<file path="src/rtl/seq_pkg.sv">
// seq_pkg: word width, slot count and FSM encoding shared by the sequencer output path.
package seq_pkg;
    localparam int WORD_W    = 16;
    localparam int MAX_SLOTS = 16;
    localparam int ADDR_W    = $clog2(MAX_SLOTS);
    localparam int BIT_W     = $clog2(WORD_W);

    localparam logic [0:0] ST_IDLE  = 1'b0;
    localparam logic [0:0] ST_SHIFT = 1'b1;

    typedef logic [WORD_W-1:0] word_t;
endpackage

</file>
<file path="src/rtl/seq_out_bank.sv">
// seq_out_bank: two-bank 16x16 register file, one write port and one combinational read port.
// Build option SEQ_OUT_CLEAR_EN: zero one bank on i_clr and both banks on reset.
module seq_out_bank
    import seq_pkg::*;
(
    input  logic              i_ck,
    input  logic              i_rst,
    input  logic              i_we,
    input  logic              i_wbank,
    input  logic [ADDR_W-1:0] i_waddr,
    input  word_t             i_wdata,
    input  logic              i_clr,
    input  logic              i_clr_bank,
    input  logic              i_rbank,
    input  logic [ADDR_W-1:0] i_raddr,
    output word_t             o_rdata
);
    word_t r_mem [2][MAX_SLOTS];

`ifdef SEQ_OUT_CLEAR_EN
    // The cleared bank is never the write bank of the same cycle, so clear and write cannot collide.
    always_ff @(negedge i_ck) begin
        if (!i_rst) begin
            for (int b = 0; b < 2; b++) begin
                for (int w = 0; w < MAX_SLOTS; w++) begin
                    r_mem[b][w] <= '0;
                end
            end
        end else begin
            if (i_clr) begin
                for (int w = 0; w < MAX_SLOTS; w++) begin
                    r_mem[i_clr_bank][w] <= '0;
                end
            end
            if (i_we) begin
                r_mem[i_wbank][i_waddr] <= i_wdata;
            end
        end
    end
`else
    logic w_unused_clr;
    assign w_unused_clr = i_clr ^ i_clr_bank;

    always_ff @(negedge i_ck) begin
        if (i_rst && i_we) begin
            r_mem[i_wbank][i_waddr] <= i_wdata;
        end
    end
`endif

    assign o_rdata = r_mem[i_rbank][i_raddr];
endmodule

</file>
<file path="src/rtl/seq_out_buffer.sv">
// seq_out_buffer: double-buffered TDM serialiser between the sequencer and the serial link.
// Build option SEQ_OUT_CLEAR_EN (see seq_out_bank) zeroes stale channels on swap and reset.
//
// state    | meaning
// ST_IDLE  | no frame in flight, sdo/fs held low, waiting for tx_start
// ST_SHIFT | shifting CHANNELS*16 bits MSB first, one per bit_en
module seq_out_buffer
    import seq_pkg::*;
#(
    parameter int CHANNELS = 16
) (
    input  logic              ck,
    input  logic              rst,
    input  logic [ADDR_W-1:0] wr_addr,
    input  logic [WORD_W-1:0] wr_data,
    input  logic              wr_we,
    input  logic              done,
    input  logic              tx_start,
    input  logic              bit_en,
    output logic              sdo,
    output logic              fs,
    output logic              busy,
    output logic              overrun,
    output logic              sync_err
);
    localparam logic [ADDR_W-1:0] LAST_SLOT = ADDR_W'(CHANNELS - 1);
    localparam logic [BIT_W-1:0]  LAST_BIT  = BIT_W'(WORD_W - 1);

    logic [0:0]        r_state;
    logic              r_wsel;
    logic              r_pending;
    logic              r_done_q;
    logic              r_overrun;
    logic              r_sync_err;
    logic [WORD_W-1:0] r_shift;
    logic [BIT_W-1:0]  r_bit;
    logic [ADDR_W-1:0] r_slot;

    logic              w_idle;
    logic              w_done_rise;
    logic              w_swap;
    logic              w_rbank;
    logic [ADDR_W-1:0] w_raddr;
    logic [WORD_W-1:0] w_rdata;
    logic              w_last_bit;
    logic              w_last_slot;

    assign w_idle      = (r_state == ST_IDLE);
    assign w_done_rise = done & ~r_done_q;
    assign w_swap      = tx_start & w_idle & r_pending;
    // In IDLE the read port already points at the post-swap read bank so slot 0 loads in the swap cycle.
    assign w_rbank     = ~(r_wsel ^ (w_idle & r_pending));
    assign w_raddr     = w_idle ? '0 : r_slot + ADDR_W'(1);
    assign w_last_bit  = (r_bit == LAST_BIT);
    assign w_last_slot = (r_slot == LAST_SLOT);

    seq_out_bank u_bank (
        .i_ck       (ck),
        .i_rst      (rst),
        .i_we       (wr_we),
        .i_wbank    (r_wsel),
        .i_waddr    (wr_addr),
        .i_wdata    (wr_data),
        .i_clr      (w_swap),
        .i_clr_bank (~r_wsel),
        .i_rbank    (w_rbank),
        .i_raddr    (w_raddr),
        .o_rdata    (w_rdata)
    );

    always_ff @(negedge ck) begin
        if (!rst) begin
            r_state    <= ST_IDLE;
            r_wsel     <= 1'b0;
            r_pending  <= 1'b0;
            r_done_q   <= 1'b0;
            r_overrun  <= 1'b0;
            r_sync_err <= 1'b0;
            r_shift    <= '0;
            r_bit      <= '0;
            r_slot     <= '0;
        end else begin
            r_done_q <= done;
            if (w_swap) begin
                r_wsel    <= ~r_wsel;
                r_pending <= 1'b0;
            end else if (w_done_rise) begin
                r_pending <= 1'b1;
            end
            if (w_done_rise && r_pending && !w_swap) begin
                r_overrun <= 1'b1;
            end
            if (tx_start && !w_idle) begin
                r_sync_err <= 1'b1;
            end

            case (r_state)
                ST_IDLE: begin
                    if (tx_start) begin
                        r_state <= ST_SHIFT;
                        r_shift <= w_rdata;
                        r_bit   <= '0;
                        r_slot  <= '0;
                    end
                end
                ST_SHIFT: begin
                    if (bit_en) begin
                        if (!w_last_bit) begin
                            r_shift <= {r_shift[WORD_W-2:0], 1'b0};
                            r_bit   <= r_bit + BIT_W'(1);
                        end else if (w_last_slot) begin
                            r_state <= ST_IDLE;
                            r_shift <= '0;
                            r_bit   <= '0;
                            r_slot  <= '0;
                        end else begin
                            r_shift <= w_rdata;
                            r_bit   <= '0;
                            r_slot  <= r_slot + ADDR_W'(1);
                        end
                    end
                end
                default: r_state <= ST_IDLE;
            endcase
        end
    end

    assign busy     = (r_state == ST_SHIFT);
    assign sdo      = busy & r_shift[WORD_W-1];
    assign fs       = busy & (r_slot == '0) & (r_bit == '0);
    assign overrun  = r_overrun;
    assign sync_err = r_sync_err;
endmodule

</file>
<file path="config.mk">
export PLATFORM = asap7
export DESIGN_NAME = seq_out_buffer
export DESIGN_NICKNAME = d
export VERILOG_FILES = /design/src/rtl/seq_pkg.sv /design/src/rtl/seq_out_bank.sv /design/src/rtl/seq_out_buffer.sv
export SDC_FILE = /design/constraint.sdc
export NUM_CORES = 1
export LEC_CHECK = 0
export ABC_AREA = 0
export BUFFER_PORTS_ARGS = -buffer_cell BUFx4_ASAP7_75t_R
export CORE_UTILIZATION = 50
export CORNER = BC
export CTS_BUF_LIST = BUFx16f_ASAP7_75t_R
export DETAILED_ROUTE_END_ITERATION = 8
export GPL_TIMING_DRIVEN = 0
export PLACE_DENSITY = 0.68
export SYNTH_ARGS = -nofsm -noshare
export SYNTH_HDL_FRONTEND = slang
export SYNTH_SLANG_ARGS = --single-unit
</file>
<file path="constraint.sdc">
# times in ps, capacitances in fF
create_clock -name ck -period 320 [get_ports ck]
set_input_delay 64 -clock ck [delete_from_list [all_inputs] [get_ports ck]]
set_output_delay 64 -clock ck [all_outputs]
set_load 1 [all_outputs]
</file>
==> results_dict.tcl, run 1 <==
set metrics [dict create \
    grt_pass1_vias 25700 \
    worst_pin_slew_ps 72.1 \
    hold_end "r_shift[1]" \
    grt_busiest_layer "M2" \
    switching_share_pct 30.7 \
    combPwrFrac_pct 24.9 \
    r2r-start "r_slot[0]" \
    clk_latency_ps 74 \
    routed_wl_um 13300 \
    syn_avg_cell_area_um2 0.127 \
    seq_area_frac_synth_pct 40.5 \
    end_kind "output pin" \
    ios 31 \
    grt_start_max_net_pins 28 \
    arrival_ps 349 \
    fp.dieH_um 29.9 \
    synthArstFlopShare_pct 0 \
    finalWeightedCongestion 0.675 \
    yosys-top-cells-area "DFFLQNx1 40%, AO21x1 13%, NOR2x1 10%" \
    cts_buffers 29 \
    synth_top_area_share_pct 40.5 \
    vias 31100 \
    dp_hpwl_um 9930 \
    coreArea_um2 775 \
    final.setup_skew_ps 11.0 \
    final_nets 3196 \
    violations "setup timing" \
    vdd_ir_drop_max_mv 7.80 \
    synth.net_count 3090 \
    layout_setup_ws_ps -93.3 \
    layout_common_cells "585 x AO21x1, 540 x DFFLQNx1, 252 x NAND2x1" \
    grt_use_m2_pct 39.7 \
    drtAntennaViolNets 0 \
    wl_per_cell_um 3.86 \
    clkTransAtPathRegs_ps 18 \
    viasPerCell 9.02 \
    drive_gt1_share_pct 34.2 \
    whs_path_depth 2 \
    drt_first_pass_iters 5 \
    nFillCells 3934 \
    required_ps 256 \
    r2r_cells 9 \
    n_antenna_cell 0 \
    dieArea_um2 896 \
    drcViolationCount 0 \
    p_int_mw 5.05 \
    cellLeakagePower_nw 313 \
    rsz0062_at_grt "true" \
    io_buffers 28 \
    hold_path.class "register to register" \
    seqCellArea_um2 158 \
    num_rows 103 \
    pwr-share-clk_pct 25.5 \
    cts_tree "done" \
    cts_root_buffer "BUFx16f" \
    status "finished with violations" \
    r2r-end "r_shift[6]" \
    area_delta_synth_final_pct 13.4 \
    rrSetupSlack_ps 8 \
    synth_area_um2 390 \
    fin_setup_tns_ps -363 \
    yosysWarnings 1 \
    yosysUniqueCellTypes 44 \
    yosysTopAreaCell "DFFLQNx1" \
    ys_ff_latch 542 \
    h-tree-depth 1 \
    synth_cells 3064 \
    final_common_cell "AO21x1" \
    crit_fanout 2 \
    grt_use_m3_pct 32.3 \
    hold_viol 0 \
    placed_cell_area_um2 425 \
    clock_sinks 542 \
    drv_cap 0 \
    gr-total-overflow 0 \
    synth_flop_cell "DFFLQNx1" \
    cp-start-kind "register" \
    grt_pass1_wl_um 18000 \
    grtUsagem4_pct 9.10 \
    initial_core_util_pct 50.4 \
    maxSlewHeadroom_pct 77.5 \
    power_density_nw_per_um2 16500 \
    drtIter0Drc 794 \
    dieWidth_um 29.9 \
    hp-start "r_shift[0]" \
    grt.total_usage_pct 17.2 \
    p_switching_mw 2.24 \
    worstSetupPathType "register to output pin" \
    design_area_um2 443 \
    multiInputGateArea_um2 219 \
    seqPwrFrac_pct 49.6 \
    clock_path_buffers 3 \
    report.final.slew_viol_count 0 \
    setup_viol 14 \
]
==> how the worst max path moves through the flow <==
stage	start	slack [ps]	end
after floorplan	busy	-53	fs
after global placement	busy	-97	fs
after detailed placement	busy	-96	fs
after CTS	busy	-104	fs
after global routing	busy	-95	fs
final	busy	-93	fs
==> Yosys cell counts, types with 3 or more instances <==
cell type,n
NAND2x1,260
OR3x1,21
OA21x2,133
BUFx2,226
AO222x2,13
OA221x2,6
BUFx6f,9
AO31x2,10
AOI211x1,17
OA211x2,84
AND3x1,119
BUFx4f,6
OR4x1,49
INVx1,102
BUFx3,55
OAI21x1,44
NOR2x1,458
AO221x1,45
OA33x2,8
AO32x1,19
DFFLQNx1,542
AND4x1,38
OR2x2,20
AND2x4,4
AND2x2,129
AOI221x1,3
AO21x1,585
AOI21x1,37
==> cells by family (layout without fill, tap and decap cells) <==
family          Yosys count  in the layout  share of synthesized area (%)
flops                   542            542                           40.5
compound gates         1010           1010                           26.8
xor+xnor                  5              5                          0.209
simple gates           1104           1104                           25.2
buf+inv                 403            531                           7.30
==> final cells by class <==
type,instances,share of cell area [%]
Clock inverter,24,0.583
Buffer,289,7.17
Clock buffer,29,2.10
Tap cell,258,1.70
Inverter,105,1.10
Timing Repair Buffer,84,2.15
Multi-Input combinational cell,2119,49.5
Sequential cell,542,35.7
==> power groups by stage <==
stage	Combinational [mW]	Clock [mW]	Sequential [mW]
after floorplan	1.51	0	3.64
after global placement	1.74	0	3.68
after detailed placement	1.76	0	3.69
after CTS	1.78	1.85	3.61
after global routing	1.86	1.92	3.63
final	1.82	1.86	3.62
==> critical path, cell delays in order (launching register included) <==
cell and delay (ps):
DFFLQNx2 52, INVx4 10, AND2x4 16, AND5x2 30
BUFx6f 12
==> metrics by stage <==
step,setup WS (ps),cells,power [mW],hold WS (ps),utilization (%)
2_1_floorplan,-53.1,3064,5.15,48.5,-
3_3_place_gp,-96.6,3350,5.42,49.5,54.8
3_5_place_dp,-95.9,3350,5.45,49.6,54.8
4_1_cts,-104,3431,7.24,49.0,56.8
5_1_grt,-95.1,3450,7.42,48.5,57.1
6_report,-93.3,3450,7.29,47.7,57.1
==> metal layers <==
| metal | up-vias | share of wire (%) | routed length (µm) |
|---|---|---|---|
| M1 | 10700 | - | - |
| M2 | 17100 | 34 | 4500 |
| M3 | 3060 | 44 | 5870 |
| M4 | 290 | 19 | 2470 |
| M5 | 22 | 3.3 | 433 |
| M6 | 0 | 0.22 | 29 |
| M7 | - | 0 | 0 |
==> sequential cells by signal, indices dropped and copies added, names as in the netlist <==
register / cells
r_shift: 16
r_wsel: 1
u_bank.r_mem: 512
r_slot: 4
overrun: 1
r_bit: 4
r_pending: 1
r_done_q: 1
busy: 1
sync_err: 1
==> repair_timing <==
| action | in CTS | in global routing |
|---|---|---|
| pin swaps | 7 | 9 |
| setup endpoints to repair | 58 | 182 |
| setup buffers | 28 | 15 |
| resized for setup | 26 | 30 |
| hold buffers | 0 | 0 |
| gates cloned | 7 | 7 |
No activity file was read; power rests on OpenSTA's default activity.
==> inputs of run 2 (changes only) <==
PLACE_DENSITY = 0.78   (was 0.68)
==> results_dict.tcl, run 2 (synthesis results as in run 1) <==
set metrics [dict create \
    final.setup_skew_ps 11.0 \
    drt_first_pass_iters 4 \
    routed_wl_um 13000 \
    cp-start-kind "register" \
    final_nets 3212 \
    vdd_ir_drop_max_mv 9.83 \
    largest_reg_flops 512 \
    io_buffers 28 \
    whs_ps 47.5 \
    seqCellArea_um2 158 \
    maxSlewHeadroom_pct 77.7 \
    setup_viol 18 \
    cts_hold_buf 0 \
    clkTransAtPathRegs_ps 19 \
    num_rows 103 \
    design_area_um2 445 \
    dieArea_um2 896 \
    finalNonFillerCells 3464 \
    cts_tree "done" \
    clock_path_buffers 3 \
    hold_viol 0 \
    dpl.cell_count 3350 \
    multiInputGateArea_um2 220 \
    drcViolationCount 0 \
    final_common_cell "AO21x1" \
    report.final.slew_viol_count 0 \
    initial_core_util_pct 50.4 \
    rrSetupSlack_ps 8 \
    clk_latency_ps 71 \
    nFillCells 3627 \
    status "finished with violations" \
    n_antenna_cell 0 \
    grt_pass1_vias 26700 \
    finalWeightedCongestion 0.704 \
    endpoint "fs" \
    violations "setup timing" \
    fp.dieH_um 29.9 \
    placed_cell_area_um2 425 \
    r2r-end "r_shift[6]" \
    wl_per_cell_um 3.74 \
    required_ps 256 \
    power_density_nw_per_um2 16200 \
    hold_path.class "register to register" \
    drtIter0Drc 909 \
    grt_start_max_net_pins 26 \
    drive_gt1_share_pct 34.9 \
    largestRegisters "u_bank.r_mem (512), r_shift (16)" \
    r2r_cells 11 \
    cellLeakagePower_nw 317 \
    drv_cap 0 \
    gr-total-overflow 0 \
    regMostFlops "u_bank.r_mem" \
    arrival_ps 343 \
    crit_fanout 2 \
    viasPerCell 9.09 \
    cts_root_buffer "BUFx16f" \
    drtAntennaViolNets 0 \
    vias 31500 \
    cts_buffers 27 \
    dieWidth_um 29.9 \
    area_delta_synth_final_pct 14.1 \
    cp-startpoint "r_slot[3]" \
    rsz0062_at_grt "true" \
    grt_pass1_wl_um 17600 \
    coreArea_um2 775 \
    fin_setup_tns_ps -328 \
    h-tree-depth 1 \
    end_kind "output pin" \
    layout_common_cells "585 x AO21x1, 537 x DFFLQNx1, 252 x NAND2x1" \
    worst_pin_slew_ps 71.3 \
    worstSetupPathType "register to output pin" \
    layout_setup_ws_ps -87.5 \
    r2r-start "busy" \
    clock_sinks 542 \
    pre_cts_slack_ps -96.2 \
    grt.total_usage_pct 16.7 \
    dp_hpwl_um 9600 \
    ios 31 \
]
-- run 2: cell count changes in the layout (fill, tap and decap cells not counted), moves of 2 or more --
cell          change
DFFLQNx2          +3
CKINVDCx5p33      -2
DFFLQNx1          -3
INVx3             -2
BUFx3             +3
NOR2x1           -15
NOR2x2           +15
INVx1             +3
INVx2             +3
BUFx6f           +17
INVx5             -4
-- run 2: area by class of cell --
type | count | share of cell area, %
repair buffers | 101 | 2.65
plain buffers | 290 | 7.23
flip-flops and latches | 542 | 35.5
clock buffers | 29 | 2.09
clock inverters | 20 | 0.308
well taps | 258 | 1.69
inverters | 105 | 1.09
multi-input cells | 2119 | 49.4
-- run 2: what timing repair did --
action                                  CTS  global route
endpoints found under the setup margin   69           269
pin swaps                                 8             5
cloned                                    9            12
setup buffers                            32            23
resized for setup                        41            61
-- run 2: metrics by stage --
step,power [mW],utilization [%]
after global placement,5.41,54.8
after detailed placement,5.45,54.8
after global routing,7.32,57.4
final,7.23,57.4
after CTS,7.14,56.8
after floorplan,5.15,-
-- run 2: report_power, final --
group | switching [mW] | internal [mW] | leakage [nW]
registers | 0.430 | 3.20 | 75.4
clock network | 0.919 | 0.851 | 10.1
logic | 0.839 | 0.987 | 232
-- run 2: worst max-delay path, cell delays in order (launching register included) --
cell	delay (ps)
DFFLQNx1	40
BUFx6f	14
AND4x1	21
AND5x2	30
BUFx6f	12
-- run 2: how the worst min path moves through the flow --
stage                               startpoint                    to  slack, ps  cells after the start
after floorplan           u_bank.r_mem[1][115]  u_bank.r_mem[1][115]         48                      2
after global placement    u_bank.r_mem[1][115]  u_bank.r_mem[1][115]         50                      2
after detailed placement  u_bank.r_mem[1][237]  u_bank.r_mem[1][237]         50                      2
after CTS                 u_bank.r_mem[1][237]  u_bank.r_mem[1][237]         49                      2
after global routing       u_bank.r_mem[1][62]   u_bank.r_mem[1][62]         50                      2
final                     u_bank.r_mem[1][158]  u_bank.r_mem[1][158]         47                      2
-- run 2: per-layer routing --
metal	vias up	track usage (%)	routed length, µm
M7	-	0.0621	5
M6	2	0.462	91
M2	16800	36.1	3880
M5	47	5.22	650
M4	477	8.26	2490
M1	10700	-	-
M3	3441	32.0	5840
==> inputs of run 3 (changes only) <==
BUFFER_PORTS_ARGS = not set   (was -buffer_cell BUFx4_ASAP7_75t_R)
CORE_MARGIN = 2   (was not set)
DONT_BUFFER_PORTS = 1   (was not set)
==> results_dict.tcl, run 3 (synthesis results as in run 1) <==
set metrics [dict create \
    dieArea_um2 1020 \
    drtAntennaViolNets 0 \
    fin_setup_tns_ps -301 \
    clock_sinks 542 \
    wl_per_cell_um 3.79 \
    grt_pass1_wl_um 17500 \
    fp.dieH_um 31.9 \
    final_common_cell "AO21x1" \
    h-tree-depth 1 \
    wl_m2_um 3850 \
    drv_cap 0 \
    max_stage_delay_ps 41 \
    report.final.slew_viol_count 0 \
    hold_viol 0 \
    n_antenna_cell 0 \
    grt_pass1_vias 26300 \
    path_depth 3 \
    placed_cell_area_um2 422 \
    regMostFlops "u_bank.r_mem" \
    hold_path.class "register to register" \
    cts_root_buffer "BUFx16f" \
    maxSlewHeadroom_pct 77.0 \
    finalWeightedCongestion 0.694 \
    finalNonFillerCells 3387 \
    m3WireLength_um 5740 \
    gr-total-overflow 0 \
    violations "setup timing" \
    dr_wl_m4_um 2550 \
    cts_tree "done" \
    dpl.cell_count 3320 \
    io_buffers 0 \
    r2r_cells 11 \
    num_rows 102 \
    crit_fanout 6 \
    dp_hpwl_um 9640 \
    drcViolationCount 0 \
    coreArea_um2 767 \
    cp-startpoint "r_slot[3]" \
    vias 30900 \
    status "finished with violations" \
    area_delta_synth_final_pct 11.6 \
    rrSetupSlack_ps 4 \
    cellLeakagePower_nw 306 \
    grt_start_max_net_pins 26 \
    path_cells "BUFx6f > AND4x1 > AND5x2" \
    drive_gt1_share_pct 32.7 \
    vdd_ir_drop_max_mv 8.60 \
    clk_latency_ps 73 \
    final_nets 3136 \
    arrival_ps 339 \
    end_kind "output pin" \
    r2r-end "r_shift[6]" \
    ios 31 \
    viasPerCell 9.11 \
    drtIter0Drc 821 \
    layout_common_cells "585 x AO21x1, 540 x DFFLQNx1, 252 x NAND2x1" \
    clkTransAtPathRegs_ps 20 \
    largest_reg_flops 512 \
    design_area_um2 436 \
    worstSetupPathType "register to output pin" \
    critical_path.top_delay_family "simple AND/OR/NAND/NOR gates" \
    rsz0062_at_grt "true" \
    required_ps 256 \
    final.setup_skew_ps 10.3 \
    dieWidth_um 31.9 \
    grt.total_usage_pct 14.3 \
    drt_first_pass_iters 7 \
    setup_viol 24 \
    initial_core_util_pct 50.9 \
    r2r-start "busy" \
    endpoint "fs" \
    routed_wl_um 12800 \
    pre_cts_slack_ps -82.9 \
    cp-start-kind "register" \
    top_layer "M7" \
    worst-path-buf-inv 1 \
    utilization_pct 56.8 \
    clock_path_buffers 3 \
    layout_setup_ws_ps -83.2 \
    power_density_nw_per_um2 16800 \
    largestRegisters "u_bank.r_mem (512), r_shift (16)" \
    cts_buffers 28 \
    cp_slowest_cell "DFFLQNx1" \
    worst_pin_slew_ps 73.5 \
]
[run 3: per-stage QoR]
step | hold slack [ps] | total power [mW]
6_report | 47.9 | 7.30
3_5_place_dp | 49.7 | 5.42
4_1_cts | 49.2 | 7.24
2_1_floorplan | 48.5 | 5.15
5_1_grt | 49.4 | 7.41
3_3_place_gp | 49.4 | 5.39
[run 3: what timing repair did]
| item | CTS | global route |
|---|---|---|
| gates cloned | 2 | 3 |
| hold buffers | 0 | 0 |
| pin swaps | 1 | 4 |
| setup endpoints to repair | 9 | 20 |
| resized for setup | 9 | 14 |
| setup buffers | 6 | 13 |
[run 3: worst min path at each step]
| stage | start | endpoint | depth (start not counted) |
|---|---|---|---|
| floorplan | u_bank.r_mem[1][115] | u_bank.r_mem[1][115] | 2 |
| global placement | u_bank.r_mem[1][115] | u_bank.r_mem[1][115] | 2 |
| detailed placement | u_bank.r_mem[1][239] | u_bank.r_mem[1][239] | 2 |
| CTS | u_bank.r_mem[0][8] | u_bank.r_mem[0][8] | 2 |
| global route | u_bank.r_mem[0][205] | u_bank.r_mem[0][205] | 2 |
| finish | u_bank.r_mem[1][203] | u_bank.r_mem[1][203] | 2 |
[run 3: final cells by class]
class | count | area [µm²]
repair buffers | 23 | 2.58
multi-input cells | 2119 | 219
plain buffers | 291 | 32.2
fillers | 3576 | 332
clock buffers | 32 | 10.3
flip-flops and latches | 542 | 158
clock inverters | 19 | 1.34
inverters | 105 | 4.83
well taps | 256 | 7.46
[run 3: power by group]
group / switching, mW / internal [mW]
Sequential: 0.419 / 3.20
Clock: 0.958 / 0.942
Combinational: 0.825 / 0.959
Total: 2.20 / 5.10
[run 3: worst min-delay path, stage by stage, from the launching register on]
cell and delay [ps]:
DFFLQNx1 42, NOR2x1 9, AO21x1 11
[run 3: per-layer routing]
metal  track usage (%)  up-vias
M7               0.195        -
M6              0.0237        9
M5                4.11       45
M4                7.91      457
M3                27.4     3288
M2                30.5    16500
M1                   -    10600
